[src/rtl/regfile_2r1w.sv]
// regfile_2r1w: 2-read/1-write register file with clear sequencer.
// Define REGFILE_FWD_EN for write-first forwarding; default is read-first.
module regfile_2r1w #(
   parameter int DATA_W   = 16,
   parameter int ADDR_W   = 5,
   parameter int DEPTH    = 32,
   parameter int ZERO_REG = 1
) (
   input  logic              clk,
   input  logic              rst_n,
   input  logic              clr_req,
   output logic              ready,
   input  logic              rd_en_a,
   input  logic [ADDR_W-1:0] rd_addr_a,
   output logic [DATA_W-1:0] rd_data_a,
   input  logic              rd_en_b,
   input  logic [ADDR_W-1:0] rd_addr_b,
   output logic [DATA_W-1:0] rd_data_b,
   input  logic              wr_en,
   input  logic [ADDR_W-1:0] wr_addr,
   input  logic [DATA_W-1:0] wr_data
);

   localparam int CNT_W = (DEPTH > 1) ? $clog2(DEPTH) : 1;
   localparam logic [ADDR_W:0]  DEPTH_L = (ADDR_W+1)'(DEPTH);
   localparam logic [CNT_W-1:0] LAST    = CNT_W'(DEPTH-1);

   typedef enum logic {
      S_CLEAR = 1'b0,
      S_READY = 1'b1
   } state_t;

   state_t            r_state;
   state_t            w_next;
   logic [CNT_W-1:0]  r_cnt;
   logic [DATA_W-1:0] r_mem [DEPTH];
   logic [DATA_W-1:0] r_rd_a;
   logic [DATA_W-1:0] r_rd_b;

   logic              w_ready;
   logic              w_clearing;
   logic              w_wr_ok;
   logic              w_a_ok;
   logic              w_b_ok;
   logic              w_fwd_a;
   logic              w_fwd_b;
   logic [CNT_W-1:0]  w_wr_idx;
   logic [CNT_W-1:0]  w_a_idx;
   logic [CNT_W-1:0]  w_b_idx;
   logic [DATA_W-1:0] w_a_val;
   logic [DATA_W-1:0] w_b_val;

   function automatic logic addr_ok(input logic [ADDR_W-1:0] a);
      return ({1'b0, a} < DEPTH_L) && !((ZERO_REG != 0) && (a == '0));
   endfunction

   // State register; reset always restarts the clear from entry 0
   always_ff @(posedge clk or negedge rst_n) begin
      if (!rst_n) r_state <= S_CLEAR;
      else        r_state <= w_next;
   end

   // Next state: leave CLEAR after the last entry, re-enter on clr_req
   always_comb begin
      w_next = r_state;
      unique case (r_state)
         S_CLEAR: if (r_cnt == LAST) w_next = S_READY;
         S_READY: if (clr_req)       w_next = S_CLEAR;
      endcase
   end

   // State decode outputs
   always_comb begin
      w_ready    = (r_state == S_READY);
      w_clearing = (r_state == S_CLEAR);
   end

   // Clear counter walks every entry once per clear
   always_ff @(posedge clk or negedge rst_n) begin
      if (!rst_n)          r_cnt <= '0;
      else if (w_clearing) r_cnt <= (r_cnt == LAST) ? '0 : r_cnt + 1'b1;
      else if (clr_req)    r_cnt <= '0;
   end

   // Address qualification, index truncation and optional forwarding
   always_comb begin
      w_wr_ok  = w_ready && wr_en && addr_ok(wr_addr);
      w_a_ok   = addr_ok(rd_addr_a);
      w_b_ok   = addr_ok(rd_addr_b);
      w_wr_idx = wr_addr[CNT_W-1:0];
      w_a_idx  = rd_addr_a[CNT_W-1:0];
      w_b_idx  = rd_addr_b[CNT_W-1:0];
`ifdef REGFILE_FWD_EN
      w_fwd_a  = w_wr_ok && (rd_addr_a == wr_addr);
      w_fwd_b  = w_wr_ok && (rd_addr_b == wr_addr);
`else
      w_fwd_a  = 1'b0;
      w_fwd_b  = 1'b0;
`endif
      w_a_val  = !w_a_ok ? '0 : (w_fwd_a ? wr_data : r_mem[w_a_idx]);
      w_b_val  = !w_b_ok ? '0 : (w_fwd_b ? wr_data : r_mem[w_b_idx]);
   end

   // Storage: sequencer zeroes entries, otherwise the write port
   always_ff @(posedge clk) begin
      if (w_clearing)   r_mem[r_cnt]    <= '0;
      else if (w_wr_ok) r_mem[w_wr_idx] <= wr_data;
   end

   // Port A read register, forced to zero while clearing
   always_ff @(posedge clk or negedge rst_n) begin
      if (!rst_n)          r_rd_a <= '0;
      else if (w_clearing) r_rd_a <= '0;
      else if (rd_en_a)    r_rd_a <= w_a_val;
   end

   // Port B read register, forced to zero while clearing
   always_ff @(posedge clk or negedge rst_n) begin
      if (!rst_n)          r_rd_b <= '0;
      else if (w_clearing) r_rd_b <= '0;
      else if (rd_en_b)    r_rd_b <= w_b_val;
   end

   assign ready     = w_ready;
   assign rd_data_a = r_rd_a;
   assign rd_data_b = r_rd_b;

endmodule

[config.mk]
export PLATFORM = asap7
export DESIGN_NAME = regfile_2r1w
export DESIGN_NICKNAME = d
export VERILOG_FILES = /design/src/rtl/regfile_2r1w.sv
export SDC_FILE = /design/constraint.sdc
export NUM_CORES = 1
export LEC_CHECK = 0
export BUFFER_PORTS_ARGS = -buffer_cell BUFx2_ASAP7_75t_R
export CORE_MARGIN = 3
export CORE_UTILIZATION = 40
export CORNER = TC
export CTS_CLUSTER_DIAMETER = 15
export CTS_CLUSTER_SIZE = 10
export DETAILED_ROUTE_END_ITERATION = 12
export PLACE_DENSITY = 0.55
export REMOVE_ABC_BUFFERS = 1
export SYNTH_ARGS = -nofsm -noshare
export SYNTH_HDL_FRONTEND = slang
export SYNTH_SLANG_ARGS = --single-unit
[constraint.sdc]
# times in ps, capacitances in fF
create_clock -name clk -period 680 [get_ports clk]
set_clock_uncertainty 20 [all_clocks]
set_input_delay 102 -clock clk [delete_from_list [all_inputs] [get_ports clk]]
set_output_delay 102 -clock clk [all_outputs]
set_load 0.5 [all_outputs]
==> results_dict.tcl, run 1 <==
set metrics [dict create \
    fin_ws_ps 106 \
    first_pass_iters 5 \
    drive_gt1_share_pct 35.6 \
    grt_use_total_pct 10.1 \
    max_stage_delay_ps 136 \
    portBuffers 69 \
    fp.dieArea_um2 1550 \
    status "finished clean" \
    cpMostUsedCell "BUFx3" \
    nFillCells 5600 \
    antenna_left 0 \
    clock_path_buffers 3 \
    syn_inst 3605 \
    final_hold_viol_count 0 \
    place_congestion 0.585 \
    die_h_um 39.4 \
    cts.clk_slew.worst_paths_ps 12 \
    vias_per_cell 8.97 \
    h-tree-depth 2 \
    final_nets 3525 \
    core_area_um2 1100 \
    synthFlopType "DFFHQNx1" \
    die_x_um 39.4 \
    tns_ps 0 \
    finalSetupViolations 0 \
    ioPinCount 70 \
    seq_area_frac_synth_pct 36.7 \
    ctsRootBufferMaster "BUFx8" \
    vdd_ir_drop_max_uv 3080 \
    drc 0 \
    period_minus_slack_ps 574 \
    synthDistinctLibCells 39 \
    yosys.area.top_type "DFFHQNx1" \
    yosys-top-cells-area "DFFHQNx1, NAND2x1, OA21x2" \
    rsz0062_at_grt "no" \
    final_core_util_pct 41.9 \
    crit_type "flip-flop to flip-flop" \
    worstPathArrival_ps 641 \
    synth_area_per_cell_um2 0.124 \
    grt_max_degree 102 \
    cts_buffers 60 \
    cts_tree "done" \
    synth_top_area_share_pct 33.5 \
    finalMaxSlewViolations 0 \
    max_slew_margin_pct 22.1 \
    setup.worst_path.end_class "flip-flop" \
    cts.sinks 550 \
    async_reset_ff_share_pct 6.91 \
    detailed_place_hpwl_mm 8.41 \
    syn_area_um2 446 \
    vias 34200 \
    syn2layout_area_growth_pct 3.34 \
    max_clock_freq_ghz 1.74 \
    hp-class "input port to async pin" \
    grt_pass1_wl_mm 19.0 \
    grt.overflow.total 0 \
    drtIter0Drc 869 \
    ys_seq_elements 550 \
    row_count 122 \
    slowest_stage "OR4x2" \
    critPathRequiredTime_ps 747 \
    powerDensity_nw_per_um2 10900 \
    pre_cts_ws_ps 106 \
    cp-start-kind "flip-flop" \
    max-cap-violations 0 \
    yosysWarnings 1 \
    critPathMaxFanout 32 \
    whs_ps 19.4 \
    wl_mm 13.8 \
    placed_cells 3730 \
    start_util_pct 40.6 \
    antennaDiodeCount 0 \
    layout.cells.non_filler 3812 \
    clock_latency_ps 112 \
    worst_pin_slew_ps 249 \
    wl_per_cell_um 3.63 \
    min_period_over_period_pct 84.4 \
    cellLeakagePower_nw 380 \
    cts.repair.resized 0 \
    grt_pass1_vias 27800 \
    r2r_cells 8 \
    cp_cell_sequence "BUFx3, INVx1, BUFx3, AND3x2, OAI21x1, OR4x2, NAND2x1, OA21x2" \
]
registers in the layout, summed over array words and instances, names as in the netlist:
signal	cells
rd_data_a	16
rd_data_b	16
r_cnt	5
r_mem	512
ready	1
final cells by class:
| class | count | area [µm²] | share of cell area (%) |
|---|---|---|---|
| Sequential cell | 550 | 164 | 35.5 |
| Clock buffer | 80 | 20.2 | 4.39 |
| Inverter | 254 | 11.2 | 2.43 |
| Multi-Input combinational cell | 2461 | 245 | 53.1 |
| Timing Repair Buffer | 123 | 10.7 | 2.31 |
| Tap cell | 306 | 8.92 | 1.93 |
| Tie cell | 38 | 1.66 | 0.360 |
per-stage QoR:
step / area [µm²] / total power, mW
floorplan: 421 / 3.74
global placement: 441 / 4.00
detailed placement: 441 / 4.01
CTS: 461 / 5.01
global route: 461 / 5.17
finish: 461 / 5.02
critical path, delay by kind of cell, from the launching register on:
| family | cells | cell delay, ps |
|---|---|---|
| flops | 1 | 54 |
| compound gates | 2 | 115 |
| simple gates | 3 | 245 |
| buf+inv | 3 | 90 |
power breakdown:
group          total (mW)  switching, mW  internal [mW]  leakage (nW)
sequential           2.18          0.423           1.76           122
clock                1.01          0.397          0.613          31.1
combinational        1.83          0.775           1.05           227
worst paths after layout:
| path | from | to | slack [ps] |
|---|---|---|---|
| min in group clk | clr_req | r_cnt[0]$_DFFE_PN0P_ | 34 |
| min reg2reg | r_mem[0][9]$_DFFE_PP_ | r_mem[0][9]$_DFFE_PP_ | 35 |
| max reg2reg | ready$_DFF_PN0_ | r_mem[25][3]$_DFFE_PP_ | 106 |
| max | ready$_DFF_PN0_ | r_mem[25][3]$_DFFE_PP_ | 106 |
| min | rst_n | rd_data_b[15]$_DFFE_PN0P_ | 19 |
| max in group asynchronous | rst_n | rd_data_a[13]$_DFFE_PN0P_ | 561 |
cell families after synthesis:
| group | Yosys count | synth area share, % |
|---|---|---|
| AO/OA/AOI/OAI | 1221 | 30.1 |
| AND/OR/NAND/NOR | 1238 | 24.7 |
| XOR/XNOR | 2 | 0.0719 |
| flip-flops | 550 | 36.7 |
| other | 1 | 0.00980 |
| buffers and inverters | 593 | 8.46 |
synthesized netlist by cell type (all sizes together), types with 3 or more instances:
cell,count
NAND2,766
DFFHQN,512
OA21,488
OA211,346
BUF,339
INV,254
AO21,194
OR3,119
AND2,108
NOR2,76
AO221,71
OR2,62
OR4,39
DFFASRHQN,38
AND3,34
AO32,29
OAI21,29
OR5,18
AOI22,17
OAI22,12
AND4,11
AOI221,11
AO22,7
AO222,6
AOI21,4
OA33,4
AO33,3
NAND3,3
metal layers:
layer / GRT usage (%) / up-vias / wire, µm
M1: - / 12100 / -
M2: 24.2 / 19700 / 5540
M3: 20.5 / 2174 / 6600
M4: 2.69 / 175 / 1400
M5: 1.65 / 0 / 283
M6: 0 / 0 / 0
M7: 0 / - / 0
layout by cell type, fill, tap and decap left out, types with 3 or more instances in the layout:
cell / n
OAI21x1: 29
OR5x1: 17
INVx1: 250
OA33x2: 4
AO222x2: 6
AO33x2: 3
OR2x2: 62
AOI21x1: 4
AOI221x1: 11
AND3x2: 3
OR4x2: 10
DFFASRHQNx1: 38
AND2x2: 108
TIEHIx1: 38
BUFx2: 86
AND4x1: 11
AND3x1: 31
AO22x1: 7
OR3x1: 113
NAND2x1: 766
OA211x2: 346
DFFHQNx1: 512
OR4x1: 29
BUFx6f: 10
BUFx8: 7
BUFx3: 42
BUFx16f: 56
AO221x1: 71
OAI22x1: 12
AO32x1: 29
NOR2x1: 76
OA21x2: 488
AO21x1: 194
AOI22x1: 17
OR3x2: 6
what timing repair did:
action,CTS,global route
setup endpoints to repair,0,0
hold buffers,2,0
setup buffers,0,0
endpoints found under the hold margin,7,0
Power figures use the tool's default switching activity.
==> run 2, diff against run 1 <==
PLACE_DENSITY = 0.57   (was 0.55)
clock period = 470 ps   (was 680 ps; I/O delays follow)
==> results_dict.tcl, run 2 (synthesis gave the netlist of run 1 again) <==
set metrics [dict create \
    max-cap-violations 0 \
    wl_m2_mm 5.42 \
    drtIter0Drc 773 \
    hold-path-endpoint "rd_data_a[8]$_DFFE_PN0P_" \
    wl_per_cell_um 3.49 \
    max_slew_margin_pct 41.9 \
    rsz0062_at_grt "no" \
    p_int_mw 5.01 \
    grt_max_degree 63 \
    powerDensity_nw_per_um2 15500 \
    start_util_pct 40.6 \
    portBuffers 69 \
    grt_pass1_vias 28200 \
    power_frac_seq_pct 43.2 \
    pwr-share-clk_pct 20.2 \
    ctsRootBufferMaster "BUFx8" \
    crit_path_start "ready$_DFF_PN0_" \
    min_period_over_period_pct 85.6 \
    regArea_um2 164 \
    final_common_cell "NAND2x1" \
    drc 0 \
    place_congestion 0.605 \
    cts_setup_buffers 0 \
    switching_share_pct 31.7 \
    m3_length_mm 6.27 \
    wl_mm 13.7 \
    ff2ff_setup_slack_ps 68 \
    cts_buffers 60 \
    hp-class "input port to flip-flop" \
    grt_use_total_pct 10.0 \
    multi_input_area_um2 245 \
    die_h_um 39.4 \
    row_count 122 \
    vias 34200 \
    final_hold_viol_count 0 \
    cts_tree "done" \
    ioPinCount 70 \
    largest_register_ffs 512 \
    syn2layout_area_growth_pct 5.94 \
    antenna_left 0 \
    finalMaxSlewViolations 0 \
    cp_cell_sequence "INVx1, BUFx3, NAND3x1, OA33x2, OR3x2, BUFx6f, NAND2x1, OA21x2" \
    p_switching_mw 2.32 \
    first_pass_iters 5 \
    layout_common_cells "NAND2x1, DFFHQNx1, OA21x2, OA211x2, INVx1" \
    period_minus_slack_ps 402 \
    fp.dieArea_um2 1550 \
    clock_latency_ps 111 \
    critPathRequiredTime_ps 540 \
    critPathMaxFanout 13 \
    crit_type "flip-flop to flip-flop" \
    holdCritStartpoint "rd_en_a" \
    worst_pin_slew_ps 186 \
    worstPathArrival_ps 472 \
    max_clock_freq_ghz 2.49 \
    cts.sinks 550 \
    final_nets 3623 \
    slowest_stage "DFFASRHQNx1" \
    setup.worst_path.end_class "flip-flop" \
    r2r_end "r_mem[16][7]$_DFFE_PP_" \
    detailed_place_hpwl_mm 9.06 \
    cp-start-kind "flip-flop" \
    grt_pass1_wl_mm 18.9 \
    max_stage_delay_ps 60 \
    core_area_um2 1100 \
    vias_per_cell 8.74 \
    finalSetupViolations 0 \
    h-tree-depth 2 \
    r2r-start "ready$_DFF_PN0_" \
    wl_m4_mm 1.54 \
    whs_ps 12.8 \
    grt.overflow.total 0 \
    drive_gt1_share_pct 37.3 \
    top_register "r_mem" \
    r2r_cells 8 \
    cellLeakagePower_nw 403 \
    die_x_um 39.4 \
    clock_path_buffers 3 \
    holdPathStages 3 \
    vdd_ir_drop_max_uv 4830 \
    pre_cts_ws_ps 15.2 \
    cts.clk_slew.worst_paths_ps 12 \
    combPwrFrac_pct 36.5 \
    antennaDiodeCount 0 \
    status "finished clean" \
    nFillCells 5591 \
    fin_ws_ps 67.8 \
]
-- run 2: worst max-delay path by stage --
| stage | endpoint |
|---|---|
| finish | r_mem[16][7]$_DFFE_PP_ |
| global route | r_mem[16][0]$_DFFE_PP_ |
| CTS | r_mem[16][7]$_DFFE_PP_ |
| detailed placement | r_mem[11][11]$_DFFE_PP_ |
| global placement | r_mem[11][8]$_DFFE_PP_ |
| floorplan | r_mem[1][0]$_DFFE_PP_ |
-- run 2: stage by stage --
stage                     util, %  total power, mW  std cells  setup TNS [ps]  instance area [µm²]
after floorplan                 -             5.41       3303          -20451                  421
after detailed placement     41.0             5.85       3819               0                  451
after global routing         43.0             7.54       3910               0                  473
after global placement       41.0             5.83       3819               0                  451
final                        43.0             7.33       3910               0                  473
after CTS                    43.0             7.32       3910               0                  473
-- run 2: metal layers --
layer	GRT usage, %	part of all wire, %
M7	0.128	0.26
M6	0.00389	0.12
M5	2.08	2.8
M4	3.27	11
M3	19.3	46
M2	23.9	40
-- run 2: repair_timing --
| action | 4_1_cts | 5_1_grt |
|---|---|---|
| endpoints found under the hold margin | 54 | 0 |
| hold buffers | 11 | 0 |
| gates resized for setup | 0 | 0 |
-- run 2: power groups by stage --
stage | combinational, mW | sequential [mW] | clock [mW]
CTS | 2.66 | 3.17 | 1.49
floorplan | 2.29 | 3.13 | 0
finish | 2.68 | 3.17 | 1.48
global route | 2.79 | 3.21 | 1.54
global placement | 2.63 | 3.21 | 0
detailed placement | 2.65 | 3.20 | 0
-- run 2: critical path, delay by kind of cell, from the launching register on --
kind,cells,cell delay [ps]
simple gates,3,113
buf+inv,3,95
flops,1,60
compound gates,2,80
-- run 2: cell type report --
class	instances	share of cell area [%]
well taps	306	1.89
clock inverters	1	0.0802
tie cells	38	0.352
clock buffers	79	4.31
repair buffers	221	4.60
inverters	254	2.37
flip-flops and latches	550	34.6
multi-input cells	2461	51.8
==> run 3, diff against run 2 <==
PLACE_DENSITY = 0.55   (was 0.57)
clock period = 480 ps   (was 470 ps; I/O delays follow)
==> results_dict.tcl, run 3 (synthesis gave the netlist of run 1 again) <==
set metrics [dict create \
    fp.dieArea_um2 1550 \
    critPathRequiredTime_ps 555 \
    p_switching_mw 2.27 \
    ioPinCount 70 \
    clock_latency_ps 111 \
    cts_setup_buffers 0 \
    nFillCells 5616 \
    antennaDiodeCount 0 \
    holdCritStartpoint "rd_en_a" \
    wl_m2_mm 5.65 \
    final_nets 3617 \
    finalMaxSlewViolations 0 \
    worstPathArrival_ps 518 \
    critPathMaxFanout 32 \
    grt_pass1_wl_mm 19.0 \
    worst_pin_slew_ps 181 \
    min_period_over_period_pct 92.3 \
    p_int_mw 4.89 \
    cts_buffers 60 \
    vias 34500 \
    setup.worst_path.end_class "flip-flop" \
    place_congestion 0.604 \
    die_h_um 39.4 \
    h-tree-depth 2 \
    drtIter0Drc 871 \
    m3_length_mm 6.46 \
    grt_use_total_pct 10.1 \
    powerDensity_nw_per_um2 15200 \
    vdd_ir_drop_max_uv 5040 \
    cts.clk_slew.worst_paths_ps 12 \
    final_common_cell "NAND2x1" \
    cp-start-kind "flip-flop" \
    portBuffers 69 \
    max_clock_freq_ghz 2.26 \
    combPwrFrac_pct 36.6 \
    max-cap-violations 0 \
    syn2layout_area_growth_pct 5.66 \
    grt_max_degree 78 \
    r2r_cells 7 \
    die_x_um 39.4 \
    core_area_um2 1100 \
    r2r-start "ready$_DFF_PN0_" \
    cellLeakagePower_nw 401 \
    p_total_mw 7.17 \
    ctsRootBufferMaster "BUFx8" \
    clock_path_buffers 3 \
    detailed_place_hpwl_mm 9.11 \
    cts_tree "done" \
    placed_cells 3813 \
    layout_common_cells "NAND2x1, DFFHQNx1, OA21x2, OA211x2, INVx1" \
    cts.repair.resized 0 \
    whs_ps 14.4 \
    power_frac_seq_pct 43.3 \
    grt.overflow.total 0 \
    vias_per_cell 8.82 \
    status "finished clean" \
    final_core_util_pct 42.9 \
    start_util_pct 40.6 \
    switching_share_pct 31.7 \
    grt_pass1_vias 28100 \
    wl_per_cell_um 3.52 \
    r2r_end "r_mem[17][2]$_DFFE_PP_" \
    ff2ff_setup_slack_ps 37 \
    row_count 122 \
    final_hold_viol_count 0 \
    ctsHoldBuffers 11 \
    largest_register_ffs 512 \
    antenna_left 0 \
    hp-class "input port to flip-flop" \
    finalSetupViolations 0 \
    rsz0062_at_grt "no" \
    crit_type "flip-flop to flip-flop" \
    period_minus_slack_ps 443 \
    fin_ws_ps 37.0 \
    crit_path_start "ready$_DFF_PN0_" \
    first_pass_iters 4 \
    pre_cts_ws_ps 25.4 \
    drc 0 \
    max_slew_margin_pct 43.5 \
    cts.sinks 550 \
    crit_end "r_mem[17][2]$_DFFE_PP_" \
    top_register "r_mem" \
    pwr-share-clk_pct 20.1 \
    wl_mm 13.8 \
    drive_gt1_share_pct 37.3 \
    layout.cells.non_filler 3906 \
    wl_m4_mm 1.34 \
]
run 3: cell types whose count changed in the layout (fill, tap and decap cells not counted), sizes merged:
| cell | change |
|---|---|
| BUF | -5 |
| INV | +2 |
| CKINVDC | -1 |
run 3: critical path, cell delays in order (launching register included):
cell,delay [ps]
DFFASRHQNx1,62
INVx1,37
AND3x2,69
AOI22x1,67
OR4x2,63
BUFx6f,28
NAND2x1,25
OA21x2,24
run 3: worst min path at each step:
stage,to,cells after the start,slack [ps]
floorplan,r_cnt[0]$_DFFE_PN0P_,0,31
global placement,r_mem[0][1]$_DFFE_PP_,1,35
detailed placement,r_mem[0][9]$_DFFE_PP_,1,35
CTS,r_mem[6][10]$_DFFE_PP_,3,4
global route,rd_data_a[1]$_DFFE_PN0P_,3,7
finish,rd_data_a[8]$_DFFE_PN0P_,3,14
run 3: layout make-up:
cell class,count,area (µm²),area share (%)
timing repair buffer,215,20.7,4.40
clock buffer,80,20.2,4.29
inverter,254,11.2,2.37
sequential,550,164,34.7
tap,306,8.92,1.89
multi-input combinational,2461,245,51.9
tie,38,1.66,0.353
clock inverter,2,0.292,0.0618
run 3: through the flow:
step | area, µm² | setup TNS, ps
6_report | 472 | 0
4_1_cts | 472 | 0
2_1_floorplan | 421 | -15675
3_5_place_dp | 450 | 0
3_3_place_gp | 450 | 0
5_1_grt | 472 | 0
run 3: routing by layer:
layer | part of all wire, % | GRT usage, %
M7 | 0 | 0
M6 | 0 | 0
M5 | 2.2 | 1.74
M4 | 9.7 | 2.63
M3 | 47 | 19.9
M2 | 41 | 24.7
run 3: power groups by stage:
stage	clock (mW)	sequential (mW)	combinational, mW
3_5_place_dp	0	3.13	2.60
4_1_cts	1.45	3.10	2.61
3_3_place_gp	0	3.14	2.57
6_report	1.44	3.10	2.62
5_1_grt	1.50	3.14	2.74
2_1_floorplan	0	3.06	2.24
